$ cat src/rtl/fifo_burst_reader.sv
// Read-side burst controller for an 8-bit synchronous FIFO: waits for a full burst,
// drains it under buffer credit and presents the bytes on a valid/ready stream.
module fifo_burst_reader #(
    parameter int DATA_W    = 8,
    parameter int COUNT_W   = 8,
    parameter int BURST_LEN = 16,
    parameter int BUF_DEPTH = 4
) (
    input  logic               clk,
    input  logic               srst,
    input  logic [DATA_W-1:0]  fifo_dout,
    input  logic               fifo_valid,
    input  logic               fifo_empty,
    input  logic               fifo_underflow,
    input  logic [COUNT_W-1:0] fifo_data_count,
    output logic               fifo_rd_en,
    output logic [DATA_W-1:0]  m_data,
    output logic               m_valid,
    input  logic               m_ready,
    output logic               m_last,
    output logic               busy,
    output logic [15:0]        burst_cnt,
    output logic               err
);

    localparam int PTR_W = $clog2(BUF_DEPTH);
    localparam int CNT_W = PTR_W + 1;
    localparam logic [COUNT_W-1:0] BURST_LEN_C = COUNT_W'(BURST_LEN);
    localparam logic [COUNT_W-1:0] LAST_BEAT_C = COUNT_W'(BURST_LEN - 1);
    localparam logic [COUNT_W-1:0] BEAT_ONE_C  = COUNT_W'(1);
    localparam logic [PTR_W-1:0]   PTR_ONE_C   = PTR_W'(1);
    localparam logic [CNT_W-1:0]   CNT_ONE_C   = CNT_W'(1);
    localparam logic [CNT_W-1:0]   CNT_FULL_C  = CNT_W'(BUF_DEPTH);
    localparam logic [CNT_W:0]     CREDIT_C    = (CNT_W + 1)'(BUF_DEPTH);

    typedef enum logic [1:0] {
        ST_IDLE  = 2'd0,
        ST_READ  = 2'd1,
        ST_DRAIN = 2'd2
    } state_t;

    state_t              state_r;
    logic [COUNT_W-1:0]  remaining_r;
    logic [COUNT_W-1:0]  out_beat_r;
    logic                inflight_r;
    logic [DATA_W-1:0]   buf_mem_r [BUF_DEPTH];
    logic [PTR_W-1:0]    head_r;
    logic [PTR_W-1:0]    tail_r;
    logic [CNT_W-1:0]    buf_count_r;
    logic [15:0]         burst_cnt_r;
    logic                err_r;

    logic                rd_en_s;
    logic                push_s;
    logic                write_s;
    logic                pop_s;
    logic                drop_s;
    logic                m_valid_s;
    logic                m_last_s;
    logic [CNT_W:0]      occupancy_s;

    // Read credit, buffer handshakes and stream view of the buffer head.
    always_comb begin
        occupancy_s = {1'b0, buf_count_r} + {{CNT_W{1'b0}}, inflight_r};
        rd_en_s     = (state_r == ST_READ) && !srst && !fifo_empty &&
                      (remaining_r != {COUNT_W{1'b0}}) && (occupancy_s < CREDIT_C);
        m_valid_s   = (buf_count_r != {CNT_W{1'b0}});
        m_last_s    = m_valid_s && (out_beat_r == LAST_BEAT_C);
        push_s      = fifo_valid && (state_r != ST_IDLE) && !srst;
        pop_s       = m_valid_s && m_ready;
        drop_s      = push_s && (buf_count_r == CNT_FULL_C) && !pop_s;
        write_s     = push_s && !drop_s;
    end

    assign fifo_rd_en = rd_en_s;
    assign m_valid    = m_valid_s;
    assign m_last     = m_last_s;
    assign m_data     = m_valid_s ? buf_mem_r[head_r] : {DATA_W{1'b0}};
    assign busy       = (state_r != ST_IDLE);
    assign burst_cnt  = burst_cnt_r;
    assign err        = err_r;

    // Buffer storage; contents are only visible through m_data while valid.
    always_ff @(posedge clk) begin
        if (write_s) begin
            buf_mem_r[tail_r] <= fifo_dout;
        end
    end

    // Burst FSM, buffer bookkeeping, beat counter and sticky error.
    always_ff @(posedge clk) begin
        if (srst) begin
            state_r     <= ST_IDLE;
            remaining_r <= {COUNT_W{1'b0}};
            out_beat_r  <= {COUNT_W{1'b0}};
            inflight_r  <= 1'b0;
            head_r      <= {PTR_W{1'b0}};
            tail_r      <= {PTR_W{1'b0}};
            buf_count_r <= {CNT_W{1'b0}};
            burst_cnt_r <= 16'd0;
            err_r       <= 1'b0;
        end else begin
            inflight_r <= rd_en_s;
            if (fifo_underflow || drop_s) begin
                err_r <= 1'b1;
            end
            if (write_s) begin
                tail_r <= tail_r + PTR_ONE_C;
            end
            if (pop_s) begin
                head_r     <= head_r + PTR_ONE_C;
                out_beat_r <= m_last_s ? {COUNT_W{1'b0}} : out_beat_r + BEAT_ONE_C;
            end
            case ({write_s, pop_s})
                2'b10:   buf_count_r <= buf_count_r + CNT_ONE_C;
                2'b01:   buf_count_r <= buf_count_r - CNT_ONE_C;
                default: buf_count_r <= buf_count_r;
            endcase
            case (state_r)
                ST_IDLE: begin
                    if (fifo_data_count >= BURST_LEN_C) begin
                        remaining_r <= BURST_LEN_C;
                        state_r     <= ST_READ;
                    end
                end
                ST_READ: begin
                    if (rd_en_s) begin
                        remaining_r <= remaining_r - BEAT_ONE_C;
                        if (remaining_r == BEAT_ONE_C) begin
                            state_r <= ST_DRAIN;
                        end
                    end
                end
                ST_DRAIN: begin
                    // Leave only once every issued read has been delivered downstream.
                    if ((buf_count_r == {CNT_W{1'b0}}) && !inflight_r && !m_valid_s) begin
                        state_r     <= ST_IDLE;
                        burst_cnt_r <= burst_cnt_r + 16'd1;
                    end
                end
                default: state_r <= ST_IDLE;
            endcase
        end
    end

endmodule

$ cat config.mk
export PLATFORM = asap7
export DESIGN_NAME = fifo_burst_reader
export DESIGN_NICKNAME = d
export VERILOG_FILES = /design/src/rtl/fifo_burst_reader.sv
export SDC_FILE = /design/constraint.sdc
export NUM_CORES = 1
export LEC_CHECK = 0
export BUFFER_PORTS_ARGS = -buffer_cell BUFx4_ASAP7_75t_R
export CAP_MARGIN = 20
export CORE_MARGIN = 2
export CORE_UTILIZATION = 55
export CORNER = WC
export CTS_BUF_LIST = BUFx4_ASAP7_75t_R BUFx8_ASAP7_75t_R BUFx16f_ASAP7_75t_R
export CTS_CLUSTER_DIAMETER = 15
export DETAILED_ROUTE_END_ITERATION = 8
export HOLD_SLACK_MARGIN = 10.0
export PLACE_DENSITY = 0.8
export SLEW_MARGIN = 20
export SYNTH_ARGS = -nofsm -noshare
export SYNTH_HDL_FRONTEND = slang
export SYNTH_SLANG_ARGS = --single-unit
$ cat constraint.sdc
# times in ps, capacitances in fF
create_clock -name clk -period 460 [get_ports clk]
set_input_delay 46 -clock clk [delete_from_list [all_inputs] [get_ports clk]]
set_output_delay 46 -clock clk [all_outputs]
set_load 5 [all_outputs]
==> After elaboration in Yosys (flattened, before gate mapping) <==
Memories as Yosys holds them, arrays and structs flattened. A register that Yosys moved wholly into a read port is not among the register bits.
Index checks and enable logic that the tools add are counted.
{ "word_totals": {"input_bits": 22, "reg_bits": 43, "mem_count": 1, "ramBits": 32} }
{ "memory_table": {"columns": ["name", "words", "width", "rd", "rd_ports_with_merged_regs", "wr", "line_no", "source"], "rows": [
  ["buf_mem_r", 4, 8, 1, 1, 1, "46", "logic [DATA_W-1:0] buf_mem_r [BUF_DEPTH];"]
]} }
{ "classes": {"order_cmp": 2, "n_reduce_logical": 30, "eq_ne": 11, "addsub": 8, "mux": 15} }
{ "op_table": {"columns": ["operator", "n"], "rows": [
  ["8-bit two-way mux", 4],
  ["16-bit by 1-bit adder with 16-bit output (second input constant)", 1],
  ["8-bit case mux with 2 select lines", 1],
  ["1-bit logical AND", 13],
  ["2-bit two-way mux", 6],
  ["8-bit by 1-bit adder with 8-bit output (second input constant)", 1],
  ["8-bit by 1-bit == test with 1-bit output (second input constant)", 1],
  ["8-bit by 4-bit == test with 1-bit output (second input constant)", 1],
  ["8-bit by 5-bit greater-or-equal comparator with 1-bit output (second input constant)", 1],
  ["8-bit nonzero test", 1],
  ["8-bit by 1-bit subtractor with 8-bit output (second input constant)", 1],
  ["1-bit zero test", 6],
  ["2-bit inequality test (second input constant)", 3],
  ["2-bit case mux with 3 select lines", 1],
  ["3-bit case mux with 2 select lines", 1],
  ["2-bit nonzero test", 3],
  ["2-bit by 1-bit adder with 2-bit output (second input constant)", 2],
  ["3-bit by 1-bit adder with 4-bit output", 1],
  ["2-bit by 1-bit == test with 1-bit output (second input constant)", 2],
  ["2-bit == test (second input constant)", 2],
  ["4-bit by 3-bit < comparator with 1-bit output (second input constant)", 1],
  ["4-bit AND reduction", 1],
  ["3-bit by 1-bit adder with 3-bit output (second input constant)", 1],
  ["3-bit == test (second input constant)", 1],
  ["9 further kinds", 10]
]} }

==> Logic depth before layout (Yosys ltp) <==
Gate-level depths: netlist of run 1.
{ "logic_depth": {"word_depth": 9, "mapped_depth": 9} }

==> Worst setup path before layout of run 1 <==
OpenSTA, ideal clock, no wires.
{ "synth_timing": {"path_type": "register -> register", "start": "register state_r[1]", "end": "memory buf_mem_r[3][6]", "slack_ps": 1.1, "synth_period_minus_slack_ps": 458.9, "t_arrival_ps": 430.6, "required_ps": 431.8, "path_stages_with_launch": 9, "n_path_buf": 3, "setup_ps": 28.2, "path_cell_list": "DFFHQNx1 > NAND2x2 > NAND3x1 > BUFx2 > OR4x1 > BUFx3 > BUFx3 > NAND2x1 > OA21x2"} }
{ "synth_between": {"elab_chain_cells": 9} }
{ "synth_rtl": {"columns": ["element", "line_no", "source"], "rows": [
  ["start: declaration", "42", "state_t state_r;"],
  ["start signal: assignment", "93", "state_r <= ST_IDLE;"],
  ["start signal: assignment", "123", "state_r <= ST_READ;"],
  ["start signal: assignment", "130", "state_r <= ST_DRAIN;"],
  ["2-bit nonzero test *", null, null],
  ["net busy", "21", "output logic busy,"],
  ["1-bit logical AND * (2 in series)", "69", "push_s = fifo_valid && (state_r != ST_IDLE) && !srst;"],
  ["1-bit logical AND (2 in series)", "71", "drop_s = push_s && (buf_count_r == CNT_FULL_C) && !pop_s;"],
  ["1-bit zero test", "72", "write_s = push_s && !drop_s;"],
  ["1-bit logical AND *", "72", null],
  ["1-bit two-way mux *", "85", "if (write_s) begin"],
  ["1-bit two-way mux (implied by the code) *", "86", "buf_mem_r[tail_r] <= fifo_dout;"],
  ["end: declaration", "46", null]
]} }
The timed path passes the listed nets; every way through them passes the cells marked *.

==> Worst setup path after layout of run 1 <==
{ "layout_timing": {"start": "register buf_count_r[0]", "end": "output port fifo_rd_en"} }
{ "layout_between": {"elab_chain_cells": 3} }
{ "layout_rtl": {"columns": ["element", "line_no", "source"], "rows": [
  ["start: declaration", "49", "logic [CNT_W-1:0] buf_count_r;"],
  ["start signal: assignment", "99", "buf_count_r <= {CNT_W{1'b0}};"],
  ["start signal: assignment", "115", "2'b10: buf_count_r <= buf_count_r + CNT_ONE_C;"],
  ["start signal: assignment", "116", "2'b01: buf_count_r <= buf_count_r - CNT_ONE_C;"],
  ["3-bit by 1-bit adder with 4-bit output", "64", "occupancy_s = {1'b0, buf_count_r} + {{CNT_W{1'b0}}, inflight_r};"],
  ["4-bit by 3-bit < comparator with 1-bit output", "66", "(remaining_r != {COUNT_W{1'b0}}) && (occupancy_s < CREDIT_C);"],
  ["1-bit logical AND", "66", null],
  ["end: declaration", "16", "output logic fifo_rd_en,"]
]} }
No other way between the ends.

==> results of run 1 <==
cells in the final DEF (no fill, tap or decap), drive strengths merged, types with 11 or more instances in the layout:
master and instances:
AND2 18, AND3 20, BUF 96, DFFHQN 77
INV 60, NAND2 58, OA21 50, OA211 23
OAI21 11, OR3 15, OR4 11, XNOR2 11
worst reg2reg max path, stage delays in order, from the launching register on:
cell and delay, ps:
DFFHQNx1 101, BUFx3 41, OR3x1 44, AND4x2 34, BUFx2 36, AO21x1 54, OA211x2 68, OA211x2 50
what timing repair did:
item                       4_1_cts  5_1_grt
pin swaps                        0        2
setup buffers                    3        5
hold buffers                     8        0
setup endpoints to repair       10        4
hold endpoints to repair        32        0
gates resized for setup          8        2
area by class of cell:
cell class,instances,area [um2]
fill,500,31.27
sequential,77,22.47
clock inverter,5,0.9040
timing repair buffer,85,7.786
tap,72,2.100
multi-input combinational,270,27.96
clock buffer,11,1.560
inverter,57,2.522
registers in the layout, indices dropped and copies added, names as in the netlist, named ones only:
signal and cells:
inflight_r 1, burst_cnt 16, remaining_r 8, buf_count_r 3
tail_r 2, out_beat_r 8, state_r 2, buf_mem_r 32
head_r 2, err 1
metal layers:
metal / vias up / part of all wire (%) / GRT usage (%)
M7: - / 0 / 0
M6: 0 / 0 / 0
M5: 0 / 2.6 / 1.750
M4: 29 / 9.7 / 2.616
M3: 164 / 49 / 12.19
M2: 1973 / 39 / 12.76
M1: 1582 / - / -
kinds of logic after synthesis:
| family | after synthesis | synth area share, % |
|---|---|---|
| AO/OA/AOI/OAI | 103 | 20.38 |
| XOR/XNOR | 12 | 3.547 |
| buffers and inverters | 83 | 8.735 |
| flip-flops | 77 | 40.76 |
| AND/OR/NAND/NOR | 155 | 26.57 |
stage by stage:
stage               TNS (ps)  instance area (um2)
global route          -1.868                65.30
CTS                        0                64.88
finish                     0                65.30
floorplan                  0                55.08
detailed placement         0                61.41
global placement           0                61.41
power groups by stage:
stage	logic (mW)	clock network, mW	registers (mW)
after global placement	0.0857	0	0.192
after CTS	0.0896	0.118	0.185
final	0.0909	0.117	0.185
after detailed placement	0.0867	0	0.192
after floorplan	0.0700	0	0.191
after global routing	0.0950	0.123	0.186
worst max path at each step:
stage                     cells after the start  slack, ps                   startpoint                        end
after global routing                          5         -2  buf_count_r[0]$_SDFFE_PP0P_                 fifo_rd_en
final                                         5         14  buf_count_r[0]$_SDFFE_PP0P_                 fifo_rd_en
after global placement                        6         42  buf_count_r[0]$_SDFFE_PP0P_  burst_cnt[6]$_SDFFE_PP0P_
after CTS                                     5      0.002  buf_count_r[0]$_SDFFE_PP0P_                     m_last
after detailed placement                      6         39  buf_count_r[0]$_SDFFE_PP0P_  burst_cnt[6]$_SDFFE_PP0P_
after floorplan                               8          1      state_r[1]$_SDFFE_PP0P_  buf_mem_r[3][6]$_DFFE_PP_
==> results.md, run 1 <==
* Status: complete, no violations
* Synth top area cells: DFFHQNx1, OA21x2, NAND2x1
* CTS Sinks at 77
* Net switching power at 0.1095 mW
* Mapped Cells at 430
* Fmax at 2.241 GHz
* Total track usage at roughly 6.0%
* Worst Hold End: err$_SDFFE_PP0P_
* Max VDD drop at 2588 uV
* Worst R2R End: remaining_r[4]$_SDFFE_PP0P_
* Critical Path AT at 400 ps
* Die Width at 14.01 um
* CP Class: flop to output port
* Number of iterations in the first detailed-routing pass at 4
* Routed Antenna Nets at 0
* Setup Viol. Count Final at 0
* Worst EP required at 414 ps
* Hold depth at 4
* Nets at 522
* Largest net degree at the start of global routing at 25
* Final core utilization at 67.62%
* Chip Height at 14.01 um
* Total CTS buffers at 9
* Area grow syn2layout at 18.56%
* Post-route M2 wirelength at between 300 and 400 um
* Slowest cell delay on critical path at approximately 100 ps
* CP Max Fanout at 6
* Cells after DPL at ~550
* Bufs on Longest Clock Path at 2
* Worst Setup End Kind: output port
* Worst-path clk slew at 39 ps
* Setup Skew at 6.778 ps
* Buffers & Inverters on Critical Path at 2
* Cell Count, Final, Fillers Out at 577
* Synth Net Count at roughly 450
* Row count at 36
* Pre-CTS WS at 39.09 ps
* Max H-tree Level at 3
* Clk Latency, worst-skew pair at 92 ps
* PnR worst setup slack at 13.68 ps
* Relative slew slack at between 60 and 70%
* Final hold slack at 19.56 ps
* WL M4 at 93 um
* Post-detail-place hpwl at slightly above 700 um
* R2R depth at 7
* Min-delay src: fifo_underflow
* Synth Register Bits at 77
* Comb pwr share at 23.1%
* CP max-delay cell: DFFHQNx1
* Number of I/O port buffers at 46
* GR Overflow Total at 0
* Clk pwr share at between 20% and 30%
* Worst-Margin Slew at 100.1 ps
* Via Count at 3,748
* Most common cell in the synthesized netlist: DFFHQNx1
* Sequential area share after synthesis at between 40% and 50%
* Max-Cap Viols at 0
* Tmin final at 446.3 ps
* Synth warn at 1
* Starting Density at between 50% and 60%
* Antenna diodes at 0
* Top cells by count, synth: DFFHQNx1, NAND2x1, INVx1
* Full die area at ~200 um2
* I/O pins at 51
* CP Launch Type: flop
* Final period util at 97.03%
* Synth area leader: DFFHQNx1
* Vias in the first global route at 3,535
* FFs w/ async S/R, synth at 0%
* Synth Area per Inst at approximately 0.13 um2
* Initial drt markers at 95
* Cell Int Power at 0.2822 mW
* Share of the synthesized area in the top cell type at 40.76%
* Post-synth cell types at 34
* Final Power at about 0.4 mW
* Hold crit path type: primary input to flop
* Setup slack, reg-to-reg at 27 ps
* Clock Tree Root: BUFx4
* Hold Fails Final Rpt at 0
* Synth Flop Type: DFFHQNx1
* Routed WL at slightly below 1000 um
* Wire length per cell at 1.669 um
* M3 WL at 471 um
* Critical path, cell by cell: BUFx3, OR3x1, AND4x2, AND3x4, BUFx4f
* Power Density at 6011 nW/um2
* TritonCTS clock tree: built
* Area of the core at ~97 um2
* Post-Syn Area at 55.08 um2
* Leakage at between 900 and 1000 nW
* First-pass GRT wire length at about 1600 um
* Switching Fraction at 27.89%
* CP delay by family, top: simple AND/OR/NAND/NOR gates
* Share of layout cells above drive strength 1 at 42.18%
* Seq pwr share at 47.1%
* GPL Wtd Cong at 0.5305
* Via density at 6.496
* Drt drc at 0
* FF-to-FF Start: buf_count_r[0]$_SDFFE_PP0P_
* Slew Limit Fails at 0
No activity file was read; power rests on OpenSTA's default activity.
==> run 2: changes to the inputs <==
--- a/config.mk
+++ b/config.mk
@@ -15,6 +15,7 @@
 export DETAILED_ROUTE_END_ITERATION = 8
 export HOLD_SLACK_MARGIN = 10.0
 export PLACE_DENSITY = 0.8
+export REMOVE_ABC_BUFFERS = 1
 export SLEW_MARGIN = 20
 export SYNTH_ARGS = -nofsm -noshare
 export SYNTH_HDL_FRONTEND = slang
==> constraint.sdc (replaced) <==
# times in ps, capacitances in fF
create_clock -name clk -period 460 [get_ports clk]
set_input_delay 46 -clock clk [delete_from_list [all_inputs] [get_ports clk]]
set_output_delay 46 -clock clk [all_outputs]
set_load 10 [all_outputs]
==> results.md, run 2 (synthesis results as in run 1) <==
* CP Max Fanout at 24 (was 6)
* Worst Setup End Kind: output port (unchanged)
* Fmax at 2.221 GHz (was 2.241 GHz)
* Largest net degree at the start of global routing at 25 (unchanged)
* Post-detail-place hpwl at 711 um (was 711.5 um)
* Critical path, cell by cell: BUFx10, NAND2x1, OA211x2, OA21x2, BUFx4 (was BUFx3, OR3x1, AND4x2, AND3x4, BUFx4f)
* Max H-tree Level at 3 (unchanged)
* Final instance area at 65.04 um2 (was 65.30 um2)
* Total CTS buffers at 9 (unchanged)
* Most frequent cells in the layout: DFFHQNx1, NAND2x1, INVx1 (unchanged)
* Row count at 36 (unchanged)
* I/O pins at 51 (unchanged)
* Worst-Margin Slew at 102.5 ps (was 100.1 ps)
* Total track usage at 5.934% (was 6.021%)
* Via Count at 3,793 (was 3,748)
* Hold crit path type: primary input to flop (unchanged)
* Final hold slack at 18.69 ps (was 19.56 ps)
* CTS Sinks at 77 (unchanged)
* CP max-delay cell: DFFHQNx2 (was DFFHQNx1)
* Worst EP required at 414 ps (about the same)
* Power Density at 6014 nW/um2 (was 6011 nW/um2)
* CP delay by family, top: buffers and inverters (was simple AND/OR/NAND/NOR gates)
* Nets at 520 (was 522)
* Buffers & Inverters on Critical Path at 2 (unchanged)
* TritonCTS clock tree: built (unchanged)
* Worst-path clk slew at 40 ps (was 39 ps)
* Via density at 6.597 (was 6.496)
* Pre-CTS WS at 37.18 ps (was 39.09 ps)
* Vias in the first global route at 3,591 (was 3,535)
* Setup Viol. Count Final at 0 (unchanged)
* Die Width at 14.01 um (unchanged)
* Status: complete, no violations (unchanged)
* Area grow syn2layout at 18.08% (was 18.56%)
* Unrepaired setup endpoints after global routing: yes
* Number of I/O port buffers at 46 (unchanged)
* Starting Density at 57.03% (unchanged)
* Setup Skew at 6.934 ps (was 6.778 ps)
* Relative slew slack at 67.97% (was 68.71%)
* Antenna diodes at 0 (unchanged)
* Placed Instance Area at 61.40 um2 (was 61.41 um2)
* Max-Cap Viols at 0 (unchanged)
* CP Class: flop to output port (unchanged)
* Share of layout cells above drive strength 1 at 41.75% (was 42.18%)
* GR Overflow Total at 0 (unchanged)
* Slew Limit Fails at 0 (unchanged)
* Routed Antenna Nets at 0 (unchanged)
* Leading cell type in the layout, fill and taps excluded: DFFHQNx1 (unchanged)
* GPL Wtd Cong at 0.5583 (was 0.5305)
* Full die area at 196.2 um2 (unchanged)
* Hold Fails Final Rpt at 0 (unchanged)
* Critical Path AT at 404 ps (was 400 ps)
* Clock Tree Root: BUFx4 (unchanged)
* Routed WL at 959 um (was 963 um)
* Clk Latency, worst-skew pair at 92 ps (about the same)
* Bufs on Longest Clock Path at 2 (unchanged)
* Largest register FFs at 32 (unchanged)
* PnR worst setup slack at 9.847 ps (was 13.68 ps)
* Register bank with the most flops: buf_mem_r (unchanged)
* Leakage at 899.1 nW (was 904.4 nW)
* Max VDD drop at 2060 uV (was 2588 uV)
* Slowest cell delay on critical path at 93 ps (was 100 ps)
* First-pass GRT wire length at 1586 um (was 1592 um)
* Tmin final at 450.2 ps (was 446.3 ps)
* Final period util at 97.86% (was 97.03%)
* Area of the core at 96.58 um2 (unchanged)
* CP Launch Type: flop (unchanged)
* Wire length per cell at 1.668 um (was 1.669 um)
* Chip Height at 14.01 um (unchanged)
* Initial drt markers at 92 (was 95)
* Drt drc at 0 (unchanged)
* Number of iterations in the first detailed-routing pass at 3 (was 4)
==> run 2: layer usage <==
metal / wire [um] / track usage [%] / vias to the layer above
M7: 0 / 0 / -
M5: 30 / 1.771 / 0
M3: 452 / 11.69 / 169
M2: 395 / 13.67 / 2016
M6: 0 / 0 / 0
M1: - / - / 1578
M4: 81 / 1.751 / 30
==> run 2: worst paths after layout <==
path,end,cells after the start,slack [ps],startpoint
max,m_data[7],5,10,flop
min,buf_count_r[1]$_SDFFE_PP0P_,4,19,m_ready
max reg2reg,buf_mem_r[3][5]$_DFFE_PP_,7,15,buf_count_r[1]$_SDFFE_PP0P_
min reg2reg,out_beat_r[6]$_SDFFE_PP0P_,1,87,out_beat_r[6]$_SDFFE_PP0P_
==> run 2: what timing repair did <==
item | CTS | global route
pin swaps | 0 | 1
hold endpoints to repair | 32 | 0
resized for setup | 5 | 3
hold buffers | 8 | 0
setup endpoints to repair | 10 | 10
gates cloned | 0 | 0
setup buffers | 4 | 3
==> run 2: metrics by stage <==
| stage | power, mW | setup TNS, ps | utilization (%) | cells |
|---|---|---|---|---|
| 6_report | 0.3912 | 0 | 67.35 | 575 |
| 3_5_place_dp | 0.2871 | 0 | 63.57 | 544 |
| 3_3_place_gp | 0.2860 | 0 | 63.57 | 544 |
| 5_1_grt | 0.4018 | -14.51 | 67.35 | 575 |
| 2_1_floorplan | 0.2662 | -1129 | - | 404 |
| 4_1_cts | 0.3910 | 0 | 66.92 | 572 |
==> run 2: power breakdown <==
part           switching (mW)  internal [mW]
logic                  0.0482         0.0499
clock network          0.0617         0.0460
registers             0.00951          0.175
total                   0.119          0.271
==> run 2: area by class of cell <==
cell class / instances / area [um2]
fill: 506 / 31.54
timing repair buffer: 83 / 7.727
sequential: 77 / 22.47
multi-input combinational: 270 / 27.95
inverter: 57 / 2.522
clock buffer: 10 / 1.239
tap: 72 / 2.100
clock inverter: 6 / 1.035
==> run 2: tightest hold or removal path, cell delays in order <==
cell	delay (ps)
BUFx4	32
NOR3x1	23
OAI21x1	20
AOI21x1	13
